==> config.mk <==
export PLATFORM = asap7
export DESIGN_NAME = rotator_arbiter
export DESIGN_NICKNAME = d
export VERILOG_FILES = /design/src/rtl/rotator_arbiter.sv
export SDC_FILE = /design/constraint.sdc
export NUM_CORES = 1
export LEC_CHECK = 0
export ABC_AREA = 1
export BUFFER_PORTS_ARGS = -buffer_cell BUFx4_ASAP7_75t_R
export CAP_MARGIN = 25
export CORE_MARGIN = 1
export CORE_UTILIZATION = 52
export CORNER = BC
export CTS_BUF_LIST = BUFx16f_ASAP7_75t_R
export DETAILED_ROUTE_END_ITERATION = 8
export MAX_ROUTING_LAYER = M5
export PLACE_DENSITY = 0.91
export REMOVE_ABC_BUFFERS = 1
export SLEW_MARGIN = 25
export SYNTH_ARGS = -nofsm -noshare
export SYNTH_HDL_FRONTEND = slang
export SYNTH_SLANG_ARGS = --single-unit
==> constraint.sdc <==
# times in ps, capacitances in fF
create_clock -name clk -period 250 [get_ports clk]
set_clock_uncertainty 10 [all_clocks]
set_input_delay 50 -clock clk [delete_from_list [all_inputs] [get_ports clk]]
set_output_delay 50 -clock clk [all_outputs]
set_load 1 [all_outputs]
==> src/rtl/rotator_arbiter.sv <==
// Round-robin front end for one shared right-rotator: picks a requester, drives the rotator,
// and returns results in acceptance order through a credit-protected 2-entry buffer.
// Optional burst locking is compiled in with ROTATOR_ARB_LOCK_EN (adds the req_lock port).
module rotator_arbiter #(
   parameter int NUM_REQ            = 4,
   parameter int DATAWIDTH          = 32,
   parameter int SHIFTBITS_PER_STEP = 1,
   parameter int ROT_LATENCY        = 1,
   localparam int ROTW = $clog2(DATAWIDTH / SHIFTBITS_PER_STEP),
   localparam int IDW  = ($clog2(NUM_REQ) > 1) ? $clog2(NUM_REQ) : 1
) (
   input  logic                      clk,
   input  logic                      reset,
   input  logic [NUM_REQ-1:0]        req_valid,
   output logic [NUM_REQ-1:0]        req_ready,
   input  logic [NUM_REQ*DATAWIDTH-1:0] req_data,
   input  logic [NUM_REQ*ROTW-1:0]   req_rot,
`ifdef ROTATOR_ARB_LOCK_EN
   input  logic [NUM_REQ-1:0]        req_lock,
`endif
   output logic [DATAWIDTH-1:0]      rot_data_in,
   output logic [ROTW-1:0]           rot_rotation_right,
   input  logic [DATAWIDTH-1:0]      rot_data_out,
   output logic                      out_valid,
   input  logic                      out_ready,
   output logic [DATAWIDTH-1:0]      out_data,
   output logic [IDW-1:0]            out_id
);

   logic [IDW-1:0]       ptr;
   logic [IDW-1:0]       ptr_next;
   logic [IDW-1:0]       winner;
   logic [IDW-1:0]       hi_idx;
   logic [IDW-1:0]       lo_idx;
   logic                 hi_any;
   logic                 lo_any;
   logic                 any_valid;
   logic                 has_credit;
   logic                 issue;
   logic                 accept;
   logic                 lock_sel;
   logic                 pop;
   logic                 push;
   logic [DATAWIDTH-1:0] push_data;
   logic [IDW-1:0]       push_id;
   logic                 inflight_q;
   logic [1:0]           occ;
   logic [2:0]           load;
   logic [2:0]           limit;
   logic [DATAWIDTH-1:0] head_data;
   logic [DATAWIDTH-1:0] tail_data;
   logic [IDW-1:0]       head_id;
   logic [IDW-1:0]       tail_id;

   // Lowest valid index at/after the pointer wins; otherwise wrap to the lowest valid index.
   always_comb begin
      hi_any = 1'b0;
      lo_any = 1'b0;
      hi_idx = '0;
      lo_idx = '0;
      for (int i = NUM_REQ - 1; i >= 0; i--) begin
         if (req_valid[i]) begin
            lo_any = 1'b1;
            lo_idx = IDW'(i);
            if (IDW'(i) >= ptr) begin
               hi_any = 1'b1;
               hi_idx = IDW'(i);
            end
         end
      end
      any_valid = lo_any;
      winner    = hi_any ? hi_idx : lo_idx;
   end

   assign pop        = out_valid & out_ready;
   assign load       = {1'b0, occ} + {2'b00, inflight_q};
   assign limit      = 3'd2 + {2'b00, pop};
   assign has_credit = load < limit;
   assign issue      = any_valid & has_credit & ~reset;

   always_comb begin
      req_ready          = '0;
      rot_data_in        = '0;
      rot_rotation_right = '0;
      lock_sel           = 1'b0;
      for (int i = 0; i < NUM_REQ; i++) begin
         if (issue && (winner == IDW'(i))) begin
            req_ready[i]       = 1'b1;
            rot_data_in        = req_data[i*DATAWIDTH +: DATAWIDTH];
            rot_rotation_right = req_rot[i*ROTW +: ROTW];
`ifdef ROTATOR_ARB_LOCK_EN
            lock_sel           = req_lock[i];
`endif
         end
      end
   end

   assign accept = |(req_valid & req_ready);

   // A locked winner keeps the pointer on itself; it loses priority once it drops valid.
   always_comb begin
      ptr_next = ptr;
      if (accept) begin
         if (lock_sel)
            ptr_next = winner;
         else if (winner == IDW'(NUM_REQ - 1))
            ptr_next = '0;
         else
            ptr_next = winner + 1'b1;
      end
   end

   always_ff @(posedge clk) begin
      if (reset)
         ptr <= '0;
      else
         ptr <= ptr_next;
   end

   assign push_data = rot_data_out;

   if (ROT_LATENCY == 0) begin : g_lat0
      assign inflight_q = 1'b0;
      assign push       = accept;
      assign push_id    = winner;
   end else begin : g_lat1
      logic [IDW-1:0] inflight_id;
      always_ff @(posedge clk) begin
         if (reset) begin
            inflight_q  <= 1'b0;
            inflight_id <= '0;
         end else begin
            inflight_q  <= accept;
            inflight_id <= winner;
         end
      end
      assign push    = inflight_q;
      assign push_id = inflight_id;
   end

   // Two-slot buffer, head slot drives the output directly.
   always_ff @(posedge clk) begin
      if (reset) begin
         occ       <= 2'd0;
         head_data <= '0;
         head_id   <= '0;
         tail_data <= '0;
         tail_id   <= '0;
      end else begin
         case (occ)
            2'd0: begin
               if (push) begin
                  head_data <= push_data;
                  head_id   <= push_id;
                  occ       <= 2'd1;
               end
            end
            2'd1: begin
               if (push && pop) begin
                  head_data <= push_data;
                  head_id   <= push_id;
               end else if (push) begin
                  tail_data <= push_data;
                  tail_id   <= push_id;
                  occ       <= 2'd2;
               end else if (pop) begin
                  occ <= 2'd0;
               end
            end
            default: begin
               if (pop) begin
                  head_data <= tail_data;
                  head_id   <= tail_id;
                  if (push) begin
                     tail_data <= push_data;
                     tail_id   <= push_id;
                  end else begin
                     occ <= 2'd1;
                  end
               end
            end
         endcase
      end
   end

   always_ff @(posedge clk) begin
      if (!reset && (occ == 2'd2) && !pop)
         assert (!push);
   end

   assign out_valid = (occ != 2'd0);
   assign out_data  = head_data;
   assign out_id    = head_id;

endmodule

* Word-level counts from Yosys, hierarchy flattened *
Cells that the tools add are included.

word-level totals
  output and inout bits = 76
  register bits = 75

cells by class
  order comparisons = 4
  eq/ne operators = 9
  muxes and demuxes = 57
  add/subtract/negate cells = 3
  reductions and logical operators = 14
  bitwise operators = 6

operator list
  kind                   count
  $mux W32               10
  $pmux W32 S2           2
  $mux W2                24
  $mux W5                4
  $mux W1                14
  $pmux W2 S2            3
  $ne A2 B2 Y1 const B   3
  $reduce_and A3 Y1      2
  $logic_and A1 B1 Y1    5
  $reduce_and A5 Y1      1
  $and A4 B4 Y4          1
  $eq A2 B1 Y1 const B   2
  $eq A2 B2 Y1 const B   2
  $ge A1 B2 Y1 const A   2
  $logic_not A2 Y1       2
  $reduce_bool A2 Y1     2
  $reduce_or A4 Y1       1
  $add A2 B1 Y3          1
  $add A2 B1 Y3 const A  1
  $and A1 B1 Y1          3
  $lt A3 B3 Y1           1
  $ne A3 B1 Y1 const B   1
  $ne A3 B3 Y1 const B   1
  $reduce_bool A3 Y1     1
  3 further kinds        4

* Depth between registers and ports, before layout *
Gate-level depths: netlist of run 1.

  depth after elaboration = 14
  depth in mapped cells = 11

* Worst setup path before layout of run 1 *
No wires, ideal clock.

  path kind = reg-to-output
  from = register ptr[1]
  to = output port rot_data_in[10]
  stages on the path, launching flop included = 10
  setup slack = 3.1 ps
  arrival time = 186.9 ps
  required time = 190.0 ps
  cells stage by stage = DFFHQNx1 -> NAND2x1 -> NOR2x1 -> AOI21x1 -> BUFx3 -> BUFx3 -> BUFx3 -> NOR3x1 -> NOR2x1 -> NAND2x1

between the ends
  longest elaborated chain between the ends = 14
  elaborated cells on any way between the ends = 28

ends and longest elaborated chain
  element                                    line  source
  start: declaration                         30    logic [IDW-1:0] ptr;
  start signal: assignment                   117   ptr <= ptr_next;
  $ge A2 B2 Y1                               65    if (IDW'(i) >= ptr) begin
  $mux W2 / $mux W1 (equally long branches)  65
  $mux W2 / $mux W1 (equally long branches)  62    if (req_valid[i]) begin
  $mux W2 / $mux W1 (equally long branches)  65
  $mux W2 / $mux W1 (equally long branches)  62
  $mux W2 / $mux W1 (equally long branches)  65
  $mux W2 / $mux W1 (equally long branches)  62
  $mux W2 *                                  72    winner = hi_any ? hi_idx : lo_idx;
  $logic_not A2 Y1                           87    if (issue && (winner == IDW'(i))) begin
  $logic_and A1 B1 Y1                        87
  $mux W32 (3 in a row)                      87
  $mux W32 *                                 87
  end: declaration                           21    output logic [DATAWIDTH-1:0] rot_data_in,

Every way passes the cells marked *; elsewhere a longest branch is shown, timed or not.

* Worst setup path in the final report of run 1 *
  from = register ptr[1]
  to = output port rot_data_in[8]

The elaborated chain is that of the path after synthesis.

==> results of run 1 <==
-- report_power, final --
part / internal, W / switching, W / leakage (nW)
Sequential: 0.000516 / 0.0000221 / 12.2
Clock: 0.000445 / 0.000221 / 4.21
Combinational: 0.000502 / 0.000521 / 68.5
Total: 0.00146 / 0.000764 / 84.9
-- state kept, by name (all words and copies together), names as in the netlist --
register,flops
ptr,2
inflight_q,1
out_id,2
tail_id,2
occ,2
g_lat1.inflight_id,2
out_data,32
tail_data,32
-- cells in the final DEF (no fill, tap or decap), types with 3 or more instances in the layout --
master,Yosys,layout
BUFx12f,0,6
INVx3,1,3
AND2x2,4,4
BUFx6f,11,47
OA211x2,69,69
NAND2x1,148,143
NOR3x1,148,120
BUFx3,15,23
AOI21x1,4,4
NOR2x2,0,4
AO21x1,3,3
NOR3x2,0,28
INVx1,196,194
NAND2x2,1,6
OAI21x1,6,6
BUFx4,0,237
OA21x2,37,37
BUFx16f,0,12
NOR2x1,83,79
BUFx4f,3,25
INVx2,1,3
DFFHQNx1,75,73
-- worst max-delay path, stage by stage (launching register included) --
cell and delay, ps:
DFFHQNx2 53, OAI21x1 17, NAND2x1 10, AOI21x1 17, BUFx6f 17, BUFx6f 15
BUFx6f 20, NOR3x1 19, NOR2x1 14, NAND2x1 10, BUFx4 20
-- kinds of logic (layout without fill, tap and decap cells) --
kind of cell	count (synthesis)	after routing	synth area share (%)
AOI/OAI and AO/OA	119	119	14.0
DFF	75	75	23.1
buffers and inverters	260	552	15.3
and+or+nand+nor	390	390	47.5
-- metal layers --
metal	GRT usage, %	vias up
M5	3.26	0
M3	26.5	739
M6	-	0
M4	8.99	128
M2	25.1	4295
M1	-	3165
M7	-	-
-- area by class of cell --
type	instances	area (µm²)	area share [%]
Multi-Input combinational cell	509	62.4	45.3
Timing Repair Buffer	338	37.5	27.3
Sequential cell	75	21.9	15.9
Inverter	198	8.73	6.34
Clock buffer	12	3.85	2.80
Tap cell	98	2.86	2.08
Clock inverter	4	0.379	0.275
-- timing repair --
item                                    4_1_cts  5_1_grt
gates resized for setup                      33       70
hold endpoints to repair                      0        0
endpoints found under the setup margin       41       41
gates cloned                                  1        3
pin swaps                                    13       26
setup buffers                                 2        8
-- how the worst min path moves through the flow --
stage,start,endpoint,slack [ps],cells after the start
after floorplan,reset,g_lat1.inflight_id[1]$_SDFF_PP0_,36,1
after global placement,out_data[2]$_SDFFE_PP0P_,out_data[2]$_SDFFE_PP0P_,41,2
after detailed placement,out_data[2]$_SDFFE_PP0P_,out_data[2]$_SDFFE_PP0P_,41,2
after CTS,rot_data_out[1],tail_data[1]$_SDFFE_PP0P_,29,2
after global routing,reset,g_lat1.inflight_id[1]$_SDFF_PP0_,26,3
final,reset,g_lat1.inflight_id[1]$_SDFF_PP0_,28,3
-- stage by stage --
| step | total power [W] | util, % | cells | setup slack, ps | area, µm² |
|---|---|---|---|---|---|
| 3_5_place_dp | 0.00145 | 70.9 | 1204 | -37.2 | 126 |
| 4_1_cts | 0.00214 | 74.3 | 1223 | -55.5 | 132 |
| 6_report | 0.00223 | 77.4 | 1234 | -69.9 | 138 |
| 3_3_place_gp | 0.00144 | 70.9 | 1204 | -33.3 | 126 |
| 5_1_grt | 0.00227 | 77.4 | 1234 | -76.3 | 138 |
| 2_1_floorplan | 0.00109 | - | 782 | -474 | 88.8 |
==> impl_results.md, run 1 <==
* Post-Synthesis Cells at 844
* Crit path time final at 320 ps
* Critical Path End: rot_data_in[8]
* Cell Area, Synth at 94.6 µm²
* Total number of vias at 8327
* # setup viols final at 41
* Top-count cell post-synth: INVx1
* Max Fanout on Critical Path at 11
* Critical Path RT at 190 ps
* Max_slew headroom at 55.9%
* Failing checks: negative setup slack
* TritonCTS buffer count at 9
* Core Box Area at 178 µm²
* ANT nets after route at 0
* Root Buffer: BUFx16f
* Total gr overflow at 0
* Vias in the first global route at 8002
* Lkg Pwr at 84.9 nW
* ANT cells at 0
* WL/cell at 2.40 µm
* Sequential area share after synthesis at 23.1%
* CP Launch Type: flip-flop
* Clock Path Buffers at 2
* FF+latch count, synth at 75
* Path category of the worst min-delay check: in -> reg
* Post-Route WL at 2960 µm
* DRC Markers at 0
* Final hold vios at 0
* Mapped Avg Cell Area at 0.112 µm²
* Initial core utilization at 53.2%
* Die width at 15.5 µm
* Synth warnings at 1
* Die Y at 15.5 µm
* Routability Congestion at 0.654
* Peak supply drop at 6220 µV
* Crit Path Category: reg -> out
* Wire length on M4 at 504 µm
* Setup TNS at -2342 ps
* Clk Latency, worst-skew pair at 37 ps
* Area contributors post-synth: NOR3x1, DFFHQNx1, NAND2x1, INVx1, OA211x2
* F_max at 3130 MHz
* Routed wl M3 at 1420 µm
* Crit. End Element: primary output
* M2 wire length at 896 µm
* Slew @ Worst Pin at 141 ps
* Final slew viol count at 0
* Hold-fix buffers, CTS at 0
* IO Count at 263
* Share of synthesized registers carrying an async set or reset at 0%
* Worst-path clk slew at 10 ps
* Status: finished with violations
* # fillers at 637
* Reg-to-reg slack, setup at 6 ps
* DR top layer: M5
* Max-cap violation count at 0
* Tot GR Track Use at 17.0%
* First-iteration detailed-routing DRC count at 183
* CTS tree: done
* RSZ-0062 raised after global routing: yes
* Synth top cells by count: INVx1, NAND2x1, NOR3x1, NOR2x1, DFFHQNx1
* Length in cells of the worst reg-to-reg path at 6
* Final cycle utilization of the critical path at 128%
* Global-route wire length before repair at 4020 µm
* Drt pass-1 iters at 4
* Die area at 240 µm²
* Clock Sinks at 75
* Via density at 6.75
* Crit. Startpoint: ptr[1]$_SDFFE_PP0P_
* Share of cells above drive strength 1 at 44.9%
* WHS at 28.2 ps
* Power per cell area at 16200 nW/µm²
* Area leader, netlist: NOR3x1
* Port bufs at 262
* WP data arrival at 260 ps
* Worst Setup Slack, final at -69.9 ps
* Placed wire-length estimate at 2010 µm
* Top cell type's share of synthesized area at 25.1%
* Cell variety after synth at 23
* Main synth FF type: DFFHQNx1
* Total Nets Final at 1318
* RR Endpoint: out_data[20]$_SDFFE_PP0P_
* R2R Path Start: occ[1]$_SDFFE_PP0P_
* Largest net degree at the start of global routing at 57
* Rows at 49
* CTS H-tree depth at 3
* Area delta synth->final at 45.5%
(Power assumes the default switching activity.)
==> inputs of run 2 (changes only) <==
--- a/config.mk
+++ b/config.mk
@@ -14,7 +14,7 @@
 export CTS_BUF_LIST = BUFx16f_ASAP7_75t_R
 export DETAILED_ROUTE_END_ITERATION = 8
 export MAX_ROUTING_LAYER = M5
-export PLACE_DENSITY = 0.91
+export PLACE_DENSITY_LB_ADDON = 0.1
 export REMOVE_ABC_BUFFERS = 1
 export SLEW_MARGIN = 25
 export SYNTH_ARGS = -nofsm -noshare
==> run 2 against run 1 <==
Against the previous run:
- the run still ends with negative setup slack unresolved
- setup slack improved by 13 ps
- wire length decreased by 24%
- clock power decreased by 12%
- flip-flop and latch count unchanged
- power decreased by 6.1%
- non-clock buffer count increased by 1
- register-to-register slack improved by 2 ps
- sequential power about the same
- first-iteration DRC count decreased by 33%
- worst hold slack improved by 0.28 ps
- largest power group unchanged
- highest routed layer unchanged
==> impl_results.md, run 2 (synthesized netlist as in run 1, its figures left out) <==
* Max Fanout on Critical Path at 10 (was 11)
* Rows at 49 (unchanged)
* Port bufs at 262 (unchanged)
* Routed wl M3 at 1020 µm (was 1420 µm)
* Max_slew headroom at 76.9% (was 55.9%)
* Clk Latency, worst-skew pair at 37 ps (about the same)
* Combinational power share at 46.4% (was 45.9%)
* Hold-fix buffers, CTS at 0 (unchanged)
* # setup viols final at 41 (unchanged)
* Area delta synth->final at 43.2% (was 45.5%)
* RSZ-0062 raised after global routing: yes (unchanged)
* Crit Path Category: reg -> out (unchanged)
* Die Y at 15.5 µm (unchanged)
* Via density at 6.15 (was 6.75)
* Total number of vias at 7596 (was 8327)
* Commonest non-fill, non-tap cells in the layout: BUFx4, INVx1, NAND2x1 (unchanged)
* Cell depth of the worst hold path at 2 (was 3)
* DR top layer: M5 (unchanged)
* Total gr overflow at 0 (unchanged)
* Path category of the worst min-delay check: in -> reg (unchanged)
* WP data arrival at 247 ps (was 260 ps)
* Lkg Pwr at 84.8 nW (was 84.9 nW)
* Peak supply drop at 5970 µV (was 6220 µV)
* Worst Setup Slack, final at -56.9 ps (was -69.9 ps)
* Failing checks: negative setup slack (unchanged)
* Clock Power Share at 27.9% (was 29.9%)
* Max-cap violation count at 0 (unchanged)
* TritonCTS buffer count at 9 (unchanged)
* First-iteration detailed-routing DRC count at 123 (was 183)
* Status: finished with violations (unchanged)
* CTS tree: done (unchanged)
* Length in cells of the worst reg-to-reg path at 9 (was 6)
* ANT cells at 0 (unchanged)
* Place WS at -35.4 ps (was -37.2 ps)
* Pint at 0.00139 W (was 0.00146 W)
* Clock Path Buffers at 2 (unchanged)
* WL/cell at 1.82 µm (was 2.40 µm)
* Largest net degree at the start of global routing at 44 (was 57)
* CP cell instances: OAI21x1 > NAND2x1 > NOR2x1 > NOR2x2 > NAND2x2 > BUFx6f > NOR3x1 > NOR2x1 > NAND2x1 > BUFx4 (was OAI21x1 > NAND2x1 > AOI21x1 > BUFx6f > BUFx6f > BUFx6f > NOR3x1 > NOR2x1 > NAND2x1 > BUFx4)
* Worst-path clk slew at 9 ps (was 10 ps)
* Final Non-Filler Cells at 1235 (was 1234)
* Final cycle utilization of the critical path at 123% (was 128%)
* Slew @ Worst Pin at 74.0 ps (was 141 ps)
* Sw Ratio at 33.4% (was 34.3%)
* IO Count at 263 (unchanged)
* Share of cells above drive strength 1 at 43.4% (was 44.9%)
* CP Launch Type: flip-flop (unchanged)
* Crit. End Element: primary output (unchanged)
* DRC Markers at 0 (unchanged)
* # fillers at 903 (was 637)
* Post-Route WL at 2240 µm (was 2960 µm)
* Wire length on M4 at 342 µm (was 504 µm)
* P_sw at 0.000700 W (was 0.000764 W)
* Placed wire-length estimate at 1740 µm (was 2010 µm)
* Root Buffer: BUFx16f (unchanged)
* Multi-input logic area at 60.3 µm² (was 62.4 µm²)
* Initial core utilization at 53.2% (unchanged)
* Die width at 15.5 µm (unchanged)
* Tot GR Track Use at 14.6% (was 17.0%)
* Crit-path max cell delay at 53 ps (about the same)
* Routability Congestion at 0.646 (was 0.654)
* Sequential power share at 25.7% (was 24.2%)
* Clock Sinks at 75 (unchanged)
* M2 wire length at 757 µm (was 896 µm)
* Total Nets Final at 1319 (was 1318)
* F_max at 3260 MHz (was 3130 MHz)
* Crit path time final at 307 ps (was 320 ps)
* CTS H-tree depth at 3 (unchanged)
* Core Box Area at 178 µm² (unchanged)
* Drt pass-1 iters at 3 (was 4)
* Final hold vios at 0 (unchanged)
* Storage cell area at 21.9 µm² (unchanged)
* Final slew viol count at 0 (unchanged)
* Total power at 0.00209 W (was 0.00223 W)
* Most common cell after layout, fill and taps aside: BUFx4 (unchanged)
* Critical Path RT at 190 ps (about the same)
* Final instance area at 135 µm² (was 138 µm²)
* Placed Cells at 1195 (was 1204)
* ANT nets after route at 0 (unchanged)
* Die area at 240 µm² (unchanged)
* Critical-path top delay cell: DFFHQNx2 (unchanged)
* Vias in the first global route at 7489 (was 8002)
* Power per cell area at 15400 nW/µm² (was 16200 nW/µm²)
* Post-place instance area at 125 µm² (was 126 µm²)
* Global-route wire length before repair at 3550 µm (was 4020 µm)
* WHS at 28.5 ps (was 28.2 ps)
==> run 2: path summary, 6_finish.rpt <==
path	to	start	slack [ps]
min reg2reg	out_data[13]$_SDFFE_PP0P_	out_data[13]$_SDFFE_PP0P_	42
min	tail_data[23]$_SDFFE_PP0P_	rot_data_out[23]	28
max	rot_data_in[23]	ptr[1]$_SDFFE_PP0P_	-57
max reg2reg	tail_data[21]$_SDFFE_PP0P_	occ[1]$_SDFFE_PP0P_	8
==> run 2: repair_timing <==
| action | in CTS | in global routing |
|---|---|---|
| endpoints found under the hold margin | 0 | 0 |
| cloned | 9 | 3 |
| resized for setup | 54 | 22 |
| setup endpoints to repair | 70 | 46 |
| pin swaps | 12 | 9 |
| setup buffers | 11 | 1 |
==> run 2: critical path, delay by kind of cell, from the launching register on <==
kind                   cells  cell delay, ps
and+or+nand+nor            7              91
AOI/OAI and AO/OA          1              18
DFF                        1              53
buffers and inverters      2              41
==> run 2: through the flow <==
stage	utilization (%)	TNS [ps]
finish	76.1	-2169
global placement	70.2	-2716
global route	76.1	-2532
CTS	75.0	-2153
detailed placement	70.4	-1568
floorplan	-	-36588
==> run 2: power by group through the flow <==
stage	clock network (W)	logic [W]	registers [W]
2_1_floorplan	0	0.000541	0.000551
3_3_place_gp	0	0.000872	0.000548
3_5_place_dp	0	0.000876	0.000548
4_1_cts	0.000590	0.000953	0.000539
5_1_grt	0.000604	0.00101	0.000540
6_report	0.000584	0.000970	0.000539
==> run 2: area by class of cell <==
class                           instances  area share (%)
Sequential cell                        75            16.2
Tap cell                               98            2.11
Clock buffer                           10            2.37
Clock inverter                          6           0.344
Inverter                              198            6.44
Timing Repair Buffer                  339            28.0
Multi-Input combinational cell        509            44.5
==> run 2: per-layer routing <==
layer,vias up,track usage (%)
M1,3179,-
M3,485,21.4
M2,3783,22.4
M5,0,3.93
M4,149,7.65
M6,0,-
M7,-,-
==> inputs of run 3 (changes only) <==
--- a/config.mk
+++ b/config.mk
@@ -8,8 +8,10 @@
 export ABC_AREA = 1
 export BUFFER_PORTS_ARGS = -buffer_cell BUFx4_ASAP7_75t_R
 export CAP_MARGIN = 25
+export CELL_PAD_IN_SITES_DETAIL_PLACEMENT = 0
+export CELL_PAD_IN_SITES_GLOBAL_PLACEMENT = 1
 export CORE_MARGIN = 1
-export CORE_UTILIZATION = 52
+export CORE_UTILIZATION = 39
 export CORNER = BC
 export CTS_BUF_LIST = BUFx16f_ASAP7_75t_R
 export DETAILED_ROUTE_END_ITERATION = 8
==> run 3 against run 2 <==
Against the previous run:
- the run still ends with negative setup slack unresolved
- register-to-register slack better by 8 ps
- clock power down 8.2%
- sequential power about the same
- critical path type unchanged
- largest cell class unchanged
==> impl_results.md, run 3 (synthesized netlist as in run 1, its figures left out) <==
* WHS at 29.0 ps (was 28.5 ps)
* Crit. Startpoint: ptr[1]$_SDFFE_PP0P_ (unchanged)
* Rows at 57 (was 49)
* Failing checks: negative setup slack (unchanged)
* Max Fanout on Critical Path at 19 (was 10)
* Port bufs at 262 (unchanged)
* Worst Setup Slack, final at -59.3 ps (was -56.9 ps)
* IO Count at 263 (unchanged)
* Area delta synth->final at 40.0% (was 43.2%)
* Multi-input logic area at 59.9 µm² (was 60.3 µm²)
* Die Y at 17.6 µm (was 15.5 µm)
* Worst-path clk slew at 9 ps (about the same)
* Tot GR Track Use at 11.4% (was 14.6%)
* Worst hold start: rot_data_out[0] (was rot_data_out[23])
* TritonCTS buffer count at 9 (unchanged)
* Hold-fix buffers, CTS at 0 (unchanged)
* Wire length on M4 at 352 µm (was 342 µm)
* # fillers at 1313 (was 903)
* F_max at 3230 MHz (was 3260 MHz)
* Final hold vios at 0 (unchanged)
* Cell depth of the worst hold path at 2 (unchanged)
* Length in cells of the worst reg-to-reg path at 6 (was 9)
* Post-place instance area at 127 µm² (was 125 µm²)
* Final instance area at 132 µm² (was 135 µm²)
* Lkg Pwr at 80.4 nW (was 84.8 nW)
* Clock Path Buffers at 2 (unchanged)
* Critical Path RT at 190 ps (about the same)
* Crit. End Element: primary output (unchanged)
* Die area at 309 µm² (was 240 µm²)
* Placed wire-length estimate at 1810 µm (was 1740 µm)
* M2 wire length at 837 µm (was 757 µm)
* Power per cell area at 15100 nW/µm² (was 15400 nW/µm²)
* Initial core utilization at 39.7% (was 53.2%)
* Share of cells above drive strength 1 at 42.4% (was 43.4%)
* First-iteration detailed-routing DRC count at 112 (was 123)
* Vias in the first global route at 7233 (was 7489)
* Clk Latency, worst-skew pair at 37 ps (about the same)
* Global-route wire length before repair at 3480 µm (was 3550 µm)
* Slew @ Worst Pin at 85.8 ps (was 74.0 ps)
* Crit Path Category: reg -> out (unchanged)
* CTS H-tree depth at 3 (unchanged)
* Routability Congestion at 0.613 (was 0.646)
* Storage cell area at 21.9 µm² (unchanged)
* Crit path time final at 309 ps (was 307 ps)
* Commonest non-fill, non-tap cells in the layout: BUFx4, INVx1, NAND2x1 (unchanged)
* R2R Path Start: occ[1]$_SDFFE_PP0P_ (unchanged)
* Drt pass-1 iters at 4 (was 3)
* Max-cap violation count at 0 (unchanged)
* RSZ-0062 raised after global routing: yes (unchanged)
* Max_slew headroom at 73.2% (was 76.9%)
* Setup TNS at -2147 ps (was -2169 ps)
* Clock Sinks at 75 (unchanged)
* Largest net degree at the start of global routing at 42 (was 44)
* Final cycle utilization of the critical path at 124% (was 123%)
* Via density at 5.88 (was 6.15)
* Final slew viol count at 0 (unchanged)
* Total number of vias at 7259 (was 7596)
* Peak supply drop at 7130 µV (was 5970 µV)
* # setup viols final at 41 (unchanged)
* DRC Markers at 0 (unchanged)
* CP Launch Type: flip-flop (unchanged)
* Post-Route WL at 2220 µm (was 2240 µm)
* Root Buffer: BUFx16f (unchanged)
* Path category of the worst min-delay check: in -> reg (unchanged)
* Die width at 17.6 µm (was 15.5 µm)
* Status: finished with violations (unchanged)
* CTS tree: done (unchanged)
* Core Box Area at 239 µm² (was 178 µm²)
* WL/cell at 1.79 µm (was 1.82 µm)
* Routed wl M3 at 894 µm (was 1020 µm)
* Most common cell after layout, fill and taps aside: BUFx4 (unchanged)
* ANT nets after route at 0 (unchanged)
* WP data arrival at 249 ps (was 247 ps)
* ANT cells at 0 (unchanged)
* Total gr overflow at 0 (unchanged)
* Total Nets Final at 1305 (was 1319)
==> run 3: cell types whose count changed in the layout (fill, tap and decap cells not counted), sizes merged <==
cell / before / now
BUF: 349 / 334
INV: 204 / 203
==> run 3: repair_timing <==
action	4_1_cts	5_1_grt
endpoints found under the setup margin	41	41
hold endpoints to repair	0	0
setup buffers	2	2
pin swaps	0	9
resized for setup	13	22
==> run 3: through the flow <==
stage	power, W	cells	utilization [%]	setup slack [ps]
after floorplan	0.00109	782	-	-474
after global placement	0.00144	1218	53.1	-36.2
after detailed placement	0.00144	1218	53.1	-38.2
after CTS	0.00199	1234	54.8	-57.9
after global routing	0.00206	1235	55.5	-74.1
final	0.00200	1235	55.5	-59.3
==> run 3: final cells by class <==
type | count | area share (%)
Clock buffer | 9 | 2.18
Clock inverter | 5 | 0.286
Inverter | 198 | 6.58
Multi-Input combinational cell | 509 | 45.3
Sequential cell | 75 | 16.5
Tap cell | 114 | 2.51
Timing Repair Buffer | 325 | 26.6
==> run 3: report_power, final <==
part / total, W / switching (W) / internal [W]
clock: 0.000536 / 0.000200 / 0.000336
combinational: 0.000923 / 0.000453 / 0.000471
sequential: 0.000539 / 0.0000218 / 0.000517
total: 0.00200 / 0.000674 / 0.00132
==> run 3: routing by layer <==
| metal | up-vias | GRT usage, % | part of all wire (%) |
|---|---|---|---|
| M6 | 0 | - | 0 |
| M4 | 135 | 6.85 | 16 |
| M7 | - | - | 0 |
| M3 | 392 | 14.9 | 40 |
| M2 | 3579 | 18.3 | 38 |
| M1 | 3153 | - | - |
| M5 | 0 | 3.43 | 6.0 |
==> run 3: path summary, 6_finish.rpt <==
check | slack [ps] | endpoint
setup / recovery | -59 | rot_data_in[25]
hold / removal | 29 | tail_data[0]$_SDFFE_PP0P_
setup reg to reg | 15 | out_data[12]$_SDFFE_PP0P_
hold reg to reg | 42 | out_data[14]$_SDFFE_PP0P_
==> run 3: worst max-delay path, cell delays in order, from the launching register on <==
cell and delay [ps]:
DFFHQNx2 53, NAND2x2 15, OAI21x1 12, INVx1 10, OAI21x1 15, NAND2x2 17, BUFx24 24, NOR3x1 15
NOR2x1 11, NAND2x1 7, BUFx4 18
